## config.mk

```make
export PLATFORM = asap7
export DESIGN_NAME = cnt_hist_display
export DESIGN_NICKNAME = d
export VERILOG_FILES = /design/src/rtl/cnt_hist_display.sv
export SDC_FILE = /design/constraint.sdc
export NUM_CORES = 1
export LEC_CHECK = 0
export BUFFER_PORTS_ARGS = -buffer_cell BUFx3_ASAP7_75t_R
export CORE_ASPECT_RATIO = 0.6
export CORE_MARGIN = 1.2
export CORE_UTILIZATION = 52
export CORNER = BC
export DETAILED_ROUTE_END_ITERATION = 6
export GPL_ROUTABILITY_DRIVEN = 0
export PLACE_DENSITY = 0.84
export SLEW_MARGIN = 20
export SYNTH_ARGS = -nofsm -noshare
export SYNTH_HDL_FRONTEND = slang
export SYNTH_SLANG_ARGS = --single-unit
```

## constraint.sdc

```tcl
# times in ps, capacitances in fF
create_clock -name clk_i -period 210 [get_ports clk_i]
set_input_delay 52.5 -clock clk_i [delete_from_list [all_inputs] [get_ports clk_i]]
set_output_delay 52.5 -clock clk_i [all_outputs]
set_load 2 [all_outputs]
```

## src/rtl/cnt_hist_display.sv

```systemverilog
// cnt_hist_display: samples a slow counter into a 4-deep hex history
// and scans that history onto a 4-digit common-anode seven-segment display.
module cnt_hist_display #(
   parameter int REFRESH_DIV = 50000
) (
   input  logic        clk_i,
   input  logic        rst_i,
   input  logic [3:0]  cnt_i,
   input  logic        clr_i,
   input  logic        hold_i,
   output logic [3:0]  an_o,
   output logic [6:0]  seg_o,
   output logic        dp_o,
   output logic        upd_o,
   output logic [15:0] hist_o
);
   // active-low {a,b,c,d,e,f,g}, indexed by hex digit
   localparam logic [6:0] FONT [16] = '{
      7'b0000001, 7'b1001111, 7'b0010010, 7'b0000110,
      7'b1001100, 7'b0100100, 7'b0100000, 7'b0001111,
      7'b0000000, 7'b0000100, 7'b0001000, 7'b1100000,
      7'b0110001, 7'b1000010, 7'b0110000, 7'b0111000
   };
   logic [3:0]  s1_q, s2_q, prev_q;
   logic [15:0] hist_q, hist_d;
   logic        upd_q, upd_d;
   logic [16:0] rc_q, rc_d;
   logic [1:0]  sel_q, sel_d;
   logic [3:0]  an_q, an_d;
   logic [6:0]  seg_q, seg_d;
   logic        dp_q, dp_d;
   logic        change, cap, wrap;
   always_comb begin
      change = s2_q != prev_q;
      cap    = change & ~hold_i & ~clr_i;
      wrap   = rc_q == 17'(REFRESH_DIV - 1);
      hist_d = clr_i ? '0 : cap ? {hist_q[11:0], s2_q} : hist_q;
      upd_d  = cap;
      rc_d   = wrap ? '0 : rc_q + 17'd1;
      sel_d  = wrap ? sel_q + 2'd1 : sel_q;
      an_d   = ~(4'b0001 << sel_q);
      seg_d  = FONT[hist_q[4*sel_q +: 4]];
      dp_d   = sel_q != 2'd0;
   end
   always_ff @(posedge clk_i or posedge rst_i) begin
      if (rst_i) begin
         s1_q   <= '0;
         s2_q   <= '0;
         prev_q <= '0;
         hist_q <= '0;
         upd_q  <= 1'b0;
         rc_q   <= '0;
         sel_q  <= '0;
         an_q   <= 4'b1110;
         seg_q  <= 7'b0000001;
         dp_q   <= 1'b0;
      end else begin
         s1_q   <= cnt_i;
         s2_q   <= s1_q;
         prev_q <= s2_q;
         hist_q <= hist_d;
         upd_q  <= upd_d;
         rc_q   <= rc_d;
         sel_q  <= sel_d;
         an_q   <= an_d;
         seg_q  <= seg_d;
         dp_q   <= dp_d;
      end
   end
   assign an_o   = an_q;
   assign seg_o  = seg_q;
   assign dp_o   = dp_q;
   assign upd_o  = upd_q;
   assign hist_o = hist_q;
endmodule

```

==> results.ini, run 1 <==
[outcome]
status=completed

[clocking]
clock-root-buffer=BUFx4
clockBufferDepth=2
cts_hold_buf=0
clk_latency_ps=45
clk_pin_slew_ps=14
cts_buffers=9
clock_sinks=59
cts_tree=done
h-tree-depth=3

[sta]
setup_viol=0
timing.fmax_ghz=4.87
layout_min_cycle_time_ps=205
drv_slew=0
setup_tns_ps=0
rsz0062_at_grt=no
fin_crit_sh_pct=97.7
relSlewSlack_pct=69.2
hold_violations=0
finalClockSkew_ps=2.88
worst_hold_slack_ps=4.55
worst_slack_ps=4.74
tightest_slew_ps=98.7

[routing]
drc_errors=0
ant_nets=0
drtIter0Drc=56
first_pass_iters=4
wl_um=632
wl_per_cell_um=1.56
avgViaCountPerCell=6.25
vias=2536

[worst_setup_path]
cp-start-kind=register
critPathKind=register to register
arrival_ps=237
cp.buffers_inverters=0
cp_slowest_stage_delay_ps=45
r2r_slack_ps=5
endpoint_kind=register
worstPathMaxFanout=6
worstPathCellList=OR4x2 -> OR3x2 -> OR4x1 -> OR2x2 -> XOR2x2
cp.required_ps=242
crit_family=simple AND/OR/NAND/NOR gates
cpMaxStageDelayCell=DFFASRHQNx1

[die]
initial_utilization_pct=54.4
die_w_um=13.6
fp.coreArea_um2=72.1
boundaryPins=37
dieHeight_um=9.13
die_area_um2=124
std_cell_rows=24

[power]
ir_drop_v=0.00688
p_leak_nw=24.8
power_mw=0.740
powerDensity_nw_per_um2=15100

[final_layout]
register_area_um2=22.4
nNetsFinal=362
n_antenna_cell=0
fillers=360
drive_above_1_share_pct=33.0
multiInputGateArea_um2=14.0
areaGrowthSynthToFinish_pct=25.2
stdcell_count=406
stdcell_area_um2=49.1
fin_util_pct=68.1

[synthesis]
synth_seq_cells=59
syn-instance-count=238
syn-cell-area_um2=39.2
synth_comb_area_leader=simple AND/OR/NAND/NOR gates
yosysUniqueCellTypes=26
ys_warn_count=1
synthXorXnorAreaFrac_pct=6.58
yosysSeqAreaShare_pct=57.0
post_synth.cell_area_avg_um2=0.165
yosys.area_share.simple_pct=16.8
synthAdderAreaFrac_pct=0.335
synth_compound_area_share_pct=12.0

[placed_design]
place_area_um2=47.4
io_buffer_count=36
dp_cells=391
dpl.hpwl_um=496
pre_cts_ws_ps=5.25

[global_routing]
grt_pass1_wl_um=1070
grt_pass1_vias=2305
grt_use_total_pct=6.77
overflow=0
grt_max_degree=27

[min_path]
min_path_type=input pin to register

[run]
drv_cap=0

## what timing repair did
| item | in CTS | in global routing |
|---|---|---|
| setup buffers | 0 | 0 |
| setup endpoints to repair | 0 | 1 |
| resized for setup | 0 | 1 |
## cell usage in the layout (no fill, tap or decap)
| master | instances |
|---|---|
| DFFASRHQNx1 | 59 |
| TIEHIx1 | 59 |
| BUFx3 | 58 |
| INVx1 | 42 |
| OAI22x1 | 16 |
| NAND2x1 | 14 |
| AND4x1 | 10 |
| OR3x1 | 10 |
| AND3x1 | 10 |
| AND2x2 | 9 |
| BUFx4 | 9 |
| XNOR2x2 | 8 |
| XOR2x2 | 7 |
| OA211x2 | 7 |
| OR4x1 | 6 |
| OR2x2 | 6 |
| OAI21x1 | 5 |
| NOR2x1 | 4 |
| AO211x2 | 3 |
| AO21x1 | 3 |
| INVx2 | 2 |
| BUFx2 | 2 |
| BUFx8 | 2 |
| OR5x1 | 1 |
| OR4x2 | 1 |
| OR3x2 | 1 |
| XNOR2x1 | 1 |
| MAJx2 | 1 |
| INVx3 | 1 |
| BUFx12 | 1 |
## power breakdown
| part | switching [mW] | internal, mW | total, mW |
|---|---|---|---|
| Clock | 0.143 | 0.190 | 0.333 |
| Sequential | 0.00931 | 0.296 | 0.305 |
| Combinational | 0.0587 | 0.0428 | 0.102 |
| Total | 0.211 | 0.529 | 0.740 |
## cell families after synthesis
logic type | after synthesis
buffers and inverters | 55
other | 1
xor gates and xnor gates | 16
DFF | 59
and+or+nand+nor | 72
adders and majority gates | 1
AOI/OAI and AO/OA | 34
## registers in the layout (all words and copies together), names as in the netlist
register / cells
sel_q: 2
prev_q: 4
s2_q: 4
hist_o: 16
s1_q: 4
upd_o: 1
seg_o: 7
an_o: 4
rc_q: 17
## worst register-to-register path, stage by stage, from the launching register on
cell and delay [ps]:
DFFASRHQNx1 45, OR4x2 41, OR3x2 32, OR4x1 31, OR2x2 20, XOR2x2 24
## synthesized netlist by cell type
cell type	instances	area share (%)
AO211x2	3	1.8
OR4x2	1	0.30
OAI21x1	5	1.5
AND4x1	10	2.6
XNOR2x1	1	0.45
OAI22x1	16	5.9
OR3x1	11	2.5
BUFx3	2	0.45
TIEHIx1	1	0.11
OR5x1	1	0.30
OR4x1	6	1.6
OR2x2	6	1.3
NAND2x1	14	3.1
INVx1	43	4.8
AND2x2	9	2.0
AND3x1	10	2.2
NOR2x1	4	0.89
BUFx4f	1	0.30
MAJx2	1	0.33
OA211x2	7	2.1
AO21x1	3	0.67
XNOR2x2	8	3.3
DFFASRHQNx1	59	57
XOR2x2	7	2.9
INVx2	1	0.15
BUFx2	8	1.5
## area by class of cell
| cell class | count | share of cell area, % |
|---|---|---|
| Clock buffer | 14 | 3.36 |
| Timing Repair Buffer | 58 | 10.3 |
| Clock inverter | 1 | 0.148 |
| Sequential cell | 59 | 45.5 |
| Multi-Input combinational cell | 123 | 28.5 |
| Inverter | 44 | 3.98 |
| Tap cell | 48 | 2.85 |
| Tie cell | 59 | 5.26 |
## per-layer routing
metal	GRT usage, %	wire, µm	vias to the layer above
M4	3.83	91	26
M7	0	0	-
M5	2.49	22	0
M2	15.8	233	1371
M1	-	-	950
M3	11.6	285	189
M6	0	0	0
## final timing paths
path,start,endpoint,cells past startpoint
hold / removal,cnt_i[3],s1_q[3],1
hold reg to reg,s1_q[3],s2_q[3],1
setup / recovery,rc_q[3],rc_q[16],5
setup reg to reg,rc_q[3],rc_q[16],5
max in group asynchronous,rst_i,seg_o[3],3
min in group asynchronous,rst_i,hist_o[3],2
(Power assumes the default switching activity.)
==> run 2, diff against run 1 <==
- BUFFER_PORTS_ARGS: -buffer_cell BUFx3_ASAP7_75t_R -> unset
- CORE_UTILIZATION: 52 -> 35
- DONT_BUFFER_PORTS: unset -> 1
- PLACE_DENSITY: 0.84 -> 0.6
==> run 2 against run 1 <==
Highest routed layer unchanged. Sequential cell count unchanged. Power is 3.4% lower. Combinational power is 13% lower. Clock power down 3%. Critical path depth unchanged. Final cell count is 3.7% lower. First-iteration DRC count up 70%. Routed wire length grew 8.5%. Sequential power about the same. Global-route usage decreased by 1.6 points. Utilization decreased by 24 points.
==> results.ini, run 2 (synthesized netlist as in run 1, its figures left out) <==
[clocking]
cts_resized=0
clock_sinks=59
clk_pin_slew_ps=18
clk_latency_ps=47
clock-root-buffer=BUFx4
cts_tree=done
h-tree-depth=3
cts_buffers=9
clockBufferDepth=2

[final_layout]
fillers=516
stdcell_area_um2=47.0
largest-register=rc_q
layout_common_cells=59 x DFFASRHQNx1, 59 x TIEHIx1, 42 x INVx1
largest_register_ffs=17
areaGrowthSynthToFinish_pct=19.9
drive_above_1_share_pct=27.6
n_antenna_cell=0
nNetsFinal=336

[worst_setup_path]
cp.required_ps=243
endpoint_kind=register
worstPathMaxFanout=4
rr_endpoint=rc_q[16]
r2r-start=rc_q[3]
ff2ff_path_depth=5
arrival_ps=238
critPathKind=register to register
cp-start-kind=register
startpoint=rc_q[3]
r2r_slack_ps=5
endpoint=rc_q[16]

[global_routing]
grt_pass1_vias=2099
overflow=0
grt_max_degree=25
grt_use_total_pct=5.19
grt_pass1_wl_um=1100

[outcome]
status=completed

[sta]
rsz0062_at_grt=no
setup_viol=0
worst_hold_slack_ps=7.48
relSlewSlack_pct=74.1
setup_tns_ps=0
fin_crit_sh_pct=97.5
worst_slack_ps=5.19
tightest_slew_ps=82.8
layout_min_cycle_time_ps=205
hold_violations=0
drv_slew=0
timing.fmax_ghz=4.88
finalClockSkew_ps=3.66

[placed_design]
pre_cts_ws_ps=9.38
io_buffer_count=0
place_area_um2=44.8
dpl.hpwl_um=521

[die]
die_w_um=16.1
boundaryPins=37
std_cell_rows=29
dieHeight_um=10.6
die_area_um2=170
initial_utilization_pct=36.8
fp.coreArea_um2=107

[routing]
vias=2414
wl_per_cell_um=1.75
drc_errors=0
avgViaCountPerCell=6.17
wl_um=686
first_pass_iters=2
ant_nets=0
drtIter0Drc=95

[power]
power_mw=0.715
p_leak_nw=22.3
powerDensity_nw_per_um2=15200
ir_drop_v=0.00397

[min_path]
min_path_type=input pin to async pin

[run]
drv_cap=0

-- run 2: timing repair --
action / 4_1_cts / 5_1_grt
setup buffers: 0 / 0
hold buffers: 4 / 4
endpoints found under the hold margin: 4 / 4
-- run 2: area by class of cell --
| cell class | instances | area [µm²] | area share, % |
|---|---|---|---|
| clock buffer | 10 | 1.09 | 2.32 |
| clock inverter | 6 | 0.554 | 1.18 |
| inverter | 44 | 1.95 | 4.15 |
| multi-input combinational | 123 | 14.0 | 29.8 |
| sequential | 59 | 22.4 | 47.6 |
| tap | 58 | 1.69 | 3.60 |
| tie | 59 | 2.58 | 5.49 |
| timing repair buffer | 32 | 2.80 | 5.95 |
-- run 2: critical path: stages (launching register included) --
cell,delay [ps]
DFFASRHQNx1,45
OR4x2,37
OR3x1,31
OR4x1,33
OR2x2,21
XOR2x2,24
-- run 2: through the flow --
stage,std cells,util [%]
detailed placement,367,42.0
global route,391,44.1
floorplan,296,-
CTS,387,43.9
finish,391,44.1
global placement,367,42.0
-- run 2: worst min path at each step --
stage	start	to	slack (ps)	cells after the start
after global routing	rst_i	s1_q[3]	5	1
after CTS	cnt_i[0]	s1_q[0]	2	1
after detailed placement	s1_q[2]	s2_q[2]	31	1
after global placement	s1_q[2]	s2_q[2]	31	1
final	rst_i	s1_q[3]	7	1
after floorplan	s1_q[0]	s2_q[0]	31	1
-- run 2: power breakdown --
part           leakage, nW  switching (mW)  internal [mW]
Combinational         14.6          0.0569         0.0316
Clock                 1.26           0.180          0.143
Sequential            6.42         0.00902          0.295
-- run 2: metal layers --
metal  GRT usage, %  routed length (µm)  share of wire (%)
M2             13.1                 311                 45
M3             8.19                 287                 42
M4             2.95                  70                 10
M5             1.43                  18                2.6
M6                0                   0                  0
M7                0                   0                  0
==> run 3, diff against run 2 <==
- CORE_UTILIZATION: 35 -> 56
- PLACE_DENSITY: 0.6 -> 0.84
==> run 3 against run 2 <==
Combinational power down 4.4%. Register-to-register slack hardly changed. Global-route usage grew 1.7 points. Final cell count shrank 4.6%. Sequential share of layout area increased by 0.67 points. Sequential cell count stayed put.
==> results.ini, run 3 (synthesized netlist as in run 1, its figures left out) <==
[clocking]
h-tree-depth=3
cts_tree=done
clock_sinks=59
cts_setup_buffers=0
clk_pin_slew_ps=15
clk_latency_ps=45
cts_buffers=9
cts_resized=0
clockBufferDepth=2
clock-root-buffer=BUFx4

[worst_setup_path]
critPathKind=register to register
endpoint=rc_q[16]
cpMaxStageDelayCell=DFFASRHQNx1
ff2ff_path_depth=5
cp-start-kind=register
crit_family=simple AND/OR/NAND/NOR gates
cp.required_ps=242
r2r-start=rc_q[3]
cp.buffers_inverters=0
endpoint_kind=register
startpoint=rc_q[3]
path_depth=5
cp_slowest_stage_delay_ps=45
worstPathMaxFanout=4
r2r_slack_ps=6
rr_endpoint=rc_q[16]
worstPathCellList=OR4x2 -> OR3x1 -> OR4x1 -> OR2x2 -> XOR2x2
arrival_ps=235

[sta]
fin_crit_sh_pct=97.0
hold_violations=0
drv_slew=0
setup_viol=0
relSlewSlack_pct=68.8
layout_min_cycle_time_ps=204
timing.fmax_ghz=4.91
tightest_slew_ps=99.8
rsz0062_at_grt=no
worst_hold_slack_ps=5.14
finalClockSkew_ps=2.89

[die]
die_area_um2=117
boundaryPins=37
dieHeight_um=8.88
die_w_um=13.2
std_cell_rows=23
fp.coreArea_um2=66.7
initial_utilization_pct=58.8

[final_layout]
layout_common_cells=59 x DFFASRHQNx1, 59 x TIEHIx1, 42 x INVx1
fillers=317
n_antenna_cell=0
areaGrowthSynthToFinish_pct=18.3
largest_register_ffs=17
stdcell_count=373
largest-register=rc_q
fin_util_pct=69.5
nNetsFinal=330
drive_above_1_share_pct=26.3

[placed_design]
io_buffer_count=0
dpl.hpwl_um=460
dp_cells=353

[power]
p_int_mw=0.515
p_leak_nw=22.1
netSwitchingFraction_pct=29.8
powerDensity_nw_per_um2=15800
power_frac_clock_pct=46.8
p_sw_mw=0.218
pwr-share-comb_pct=11.6
p_seq_share_pct=41.6
ir_drop_v=0.00850

[routing]
wl_um=613
first_pass_iters=4
vias=2373
wl_per_cell_um=1.64
drc_errors=0
drtIter0Drc=49
avgViaCountPerCell=6.36
ant_nets=0

[min_path]
min_path_type=input pin to register

[run]
drv_cap=0

[global_routing]
grt_pass1_wl_um=1040
grt_pass1_vias=2195
grt_use_total_pct=6.87
grt_max_degree=29
overflow=0

[outcome]
status=completed

run 3: metal layers:
metal	up-vias	GRT usage [%]	part of all wire [%]	routed length (µm)
M1	887	-	-	-
M2	1335	15.1	37	228
M3	127	13.3	49	299
M4	24	3.39	11	69
M5	0	2.03	2.6	16
M6	0	0	0	0
M7	-	0	0	0
run 3: through the flow:
step	instance area [µm²]	setup WS, ps	total power [mW]	setup TNS, ps
final	46.4	6.24	0.733	0
after global routing	46.4	3.15	0.755	0
after CTS	46.4	6.83	0.737	0
after detailed placement	44.3	10.6	0.395	0
after global placement	44.3	13.6	0.394	0
after floorplan	41.8	-6.42	0.385	-7.13
run 3: cell type report:
type,instances,area [µm²],share of cell area (%)
clock inverter,3,0.233,0.503
multi-input combinational,123,14.0,30.2
sequential,59,22.4,48.2
clock buffer,13,1.57,3.40
tie,59,2.58,5.56
tap,46,1.34,2.89
timing repair buffer,26,2.33,5.03
inverter,44,1.95,4.21
run 3: worst min-delay path by stage:
stage | start | end | cells after the start
after global placement | s1_q[2] | s2_q[2] | 1
final | cnt_i[2] | s1_q[2] | 1
after detailed placement | s1_q[3] | s2_q[3] | 1
after floorplan | s1_q[0] | s2_q[0] | 1
after CTS | cnt_i[2] | s1_q[2] | 1
after global routing | cnt_i[0] | s1_q[0] | 1
run 3: timing repair:
action,in CTS,in global routing
hold buffers,4,0
setup endpoints to repair,0,0
endpoints found under the hold margin,4,0
run 3: power groups by stage:
stage	clock (mW)	sequential [mW]	combinational, mW
6_report	0.343	0.305	0.0846
5_1_grt	0.360	0.305	0.0900
4_1_cts	0.347	0.305	0.0848
3_5_place_dp	0	0.312	0.0829
3_3_place_gp	0	0.312	0.0820
2_1_floorplan	0	0.313	0.0725
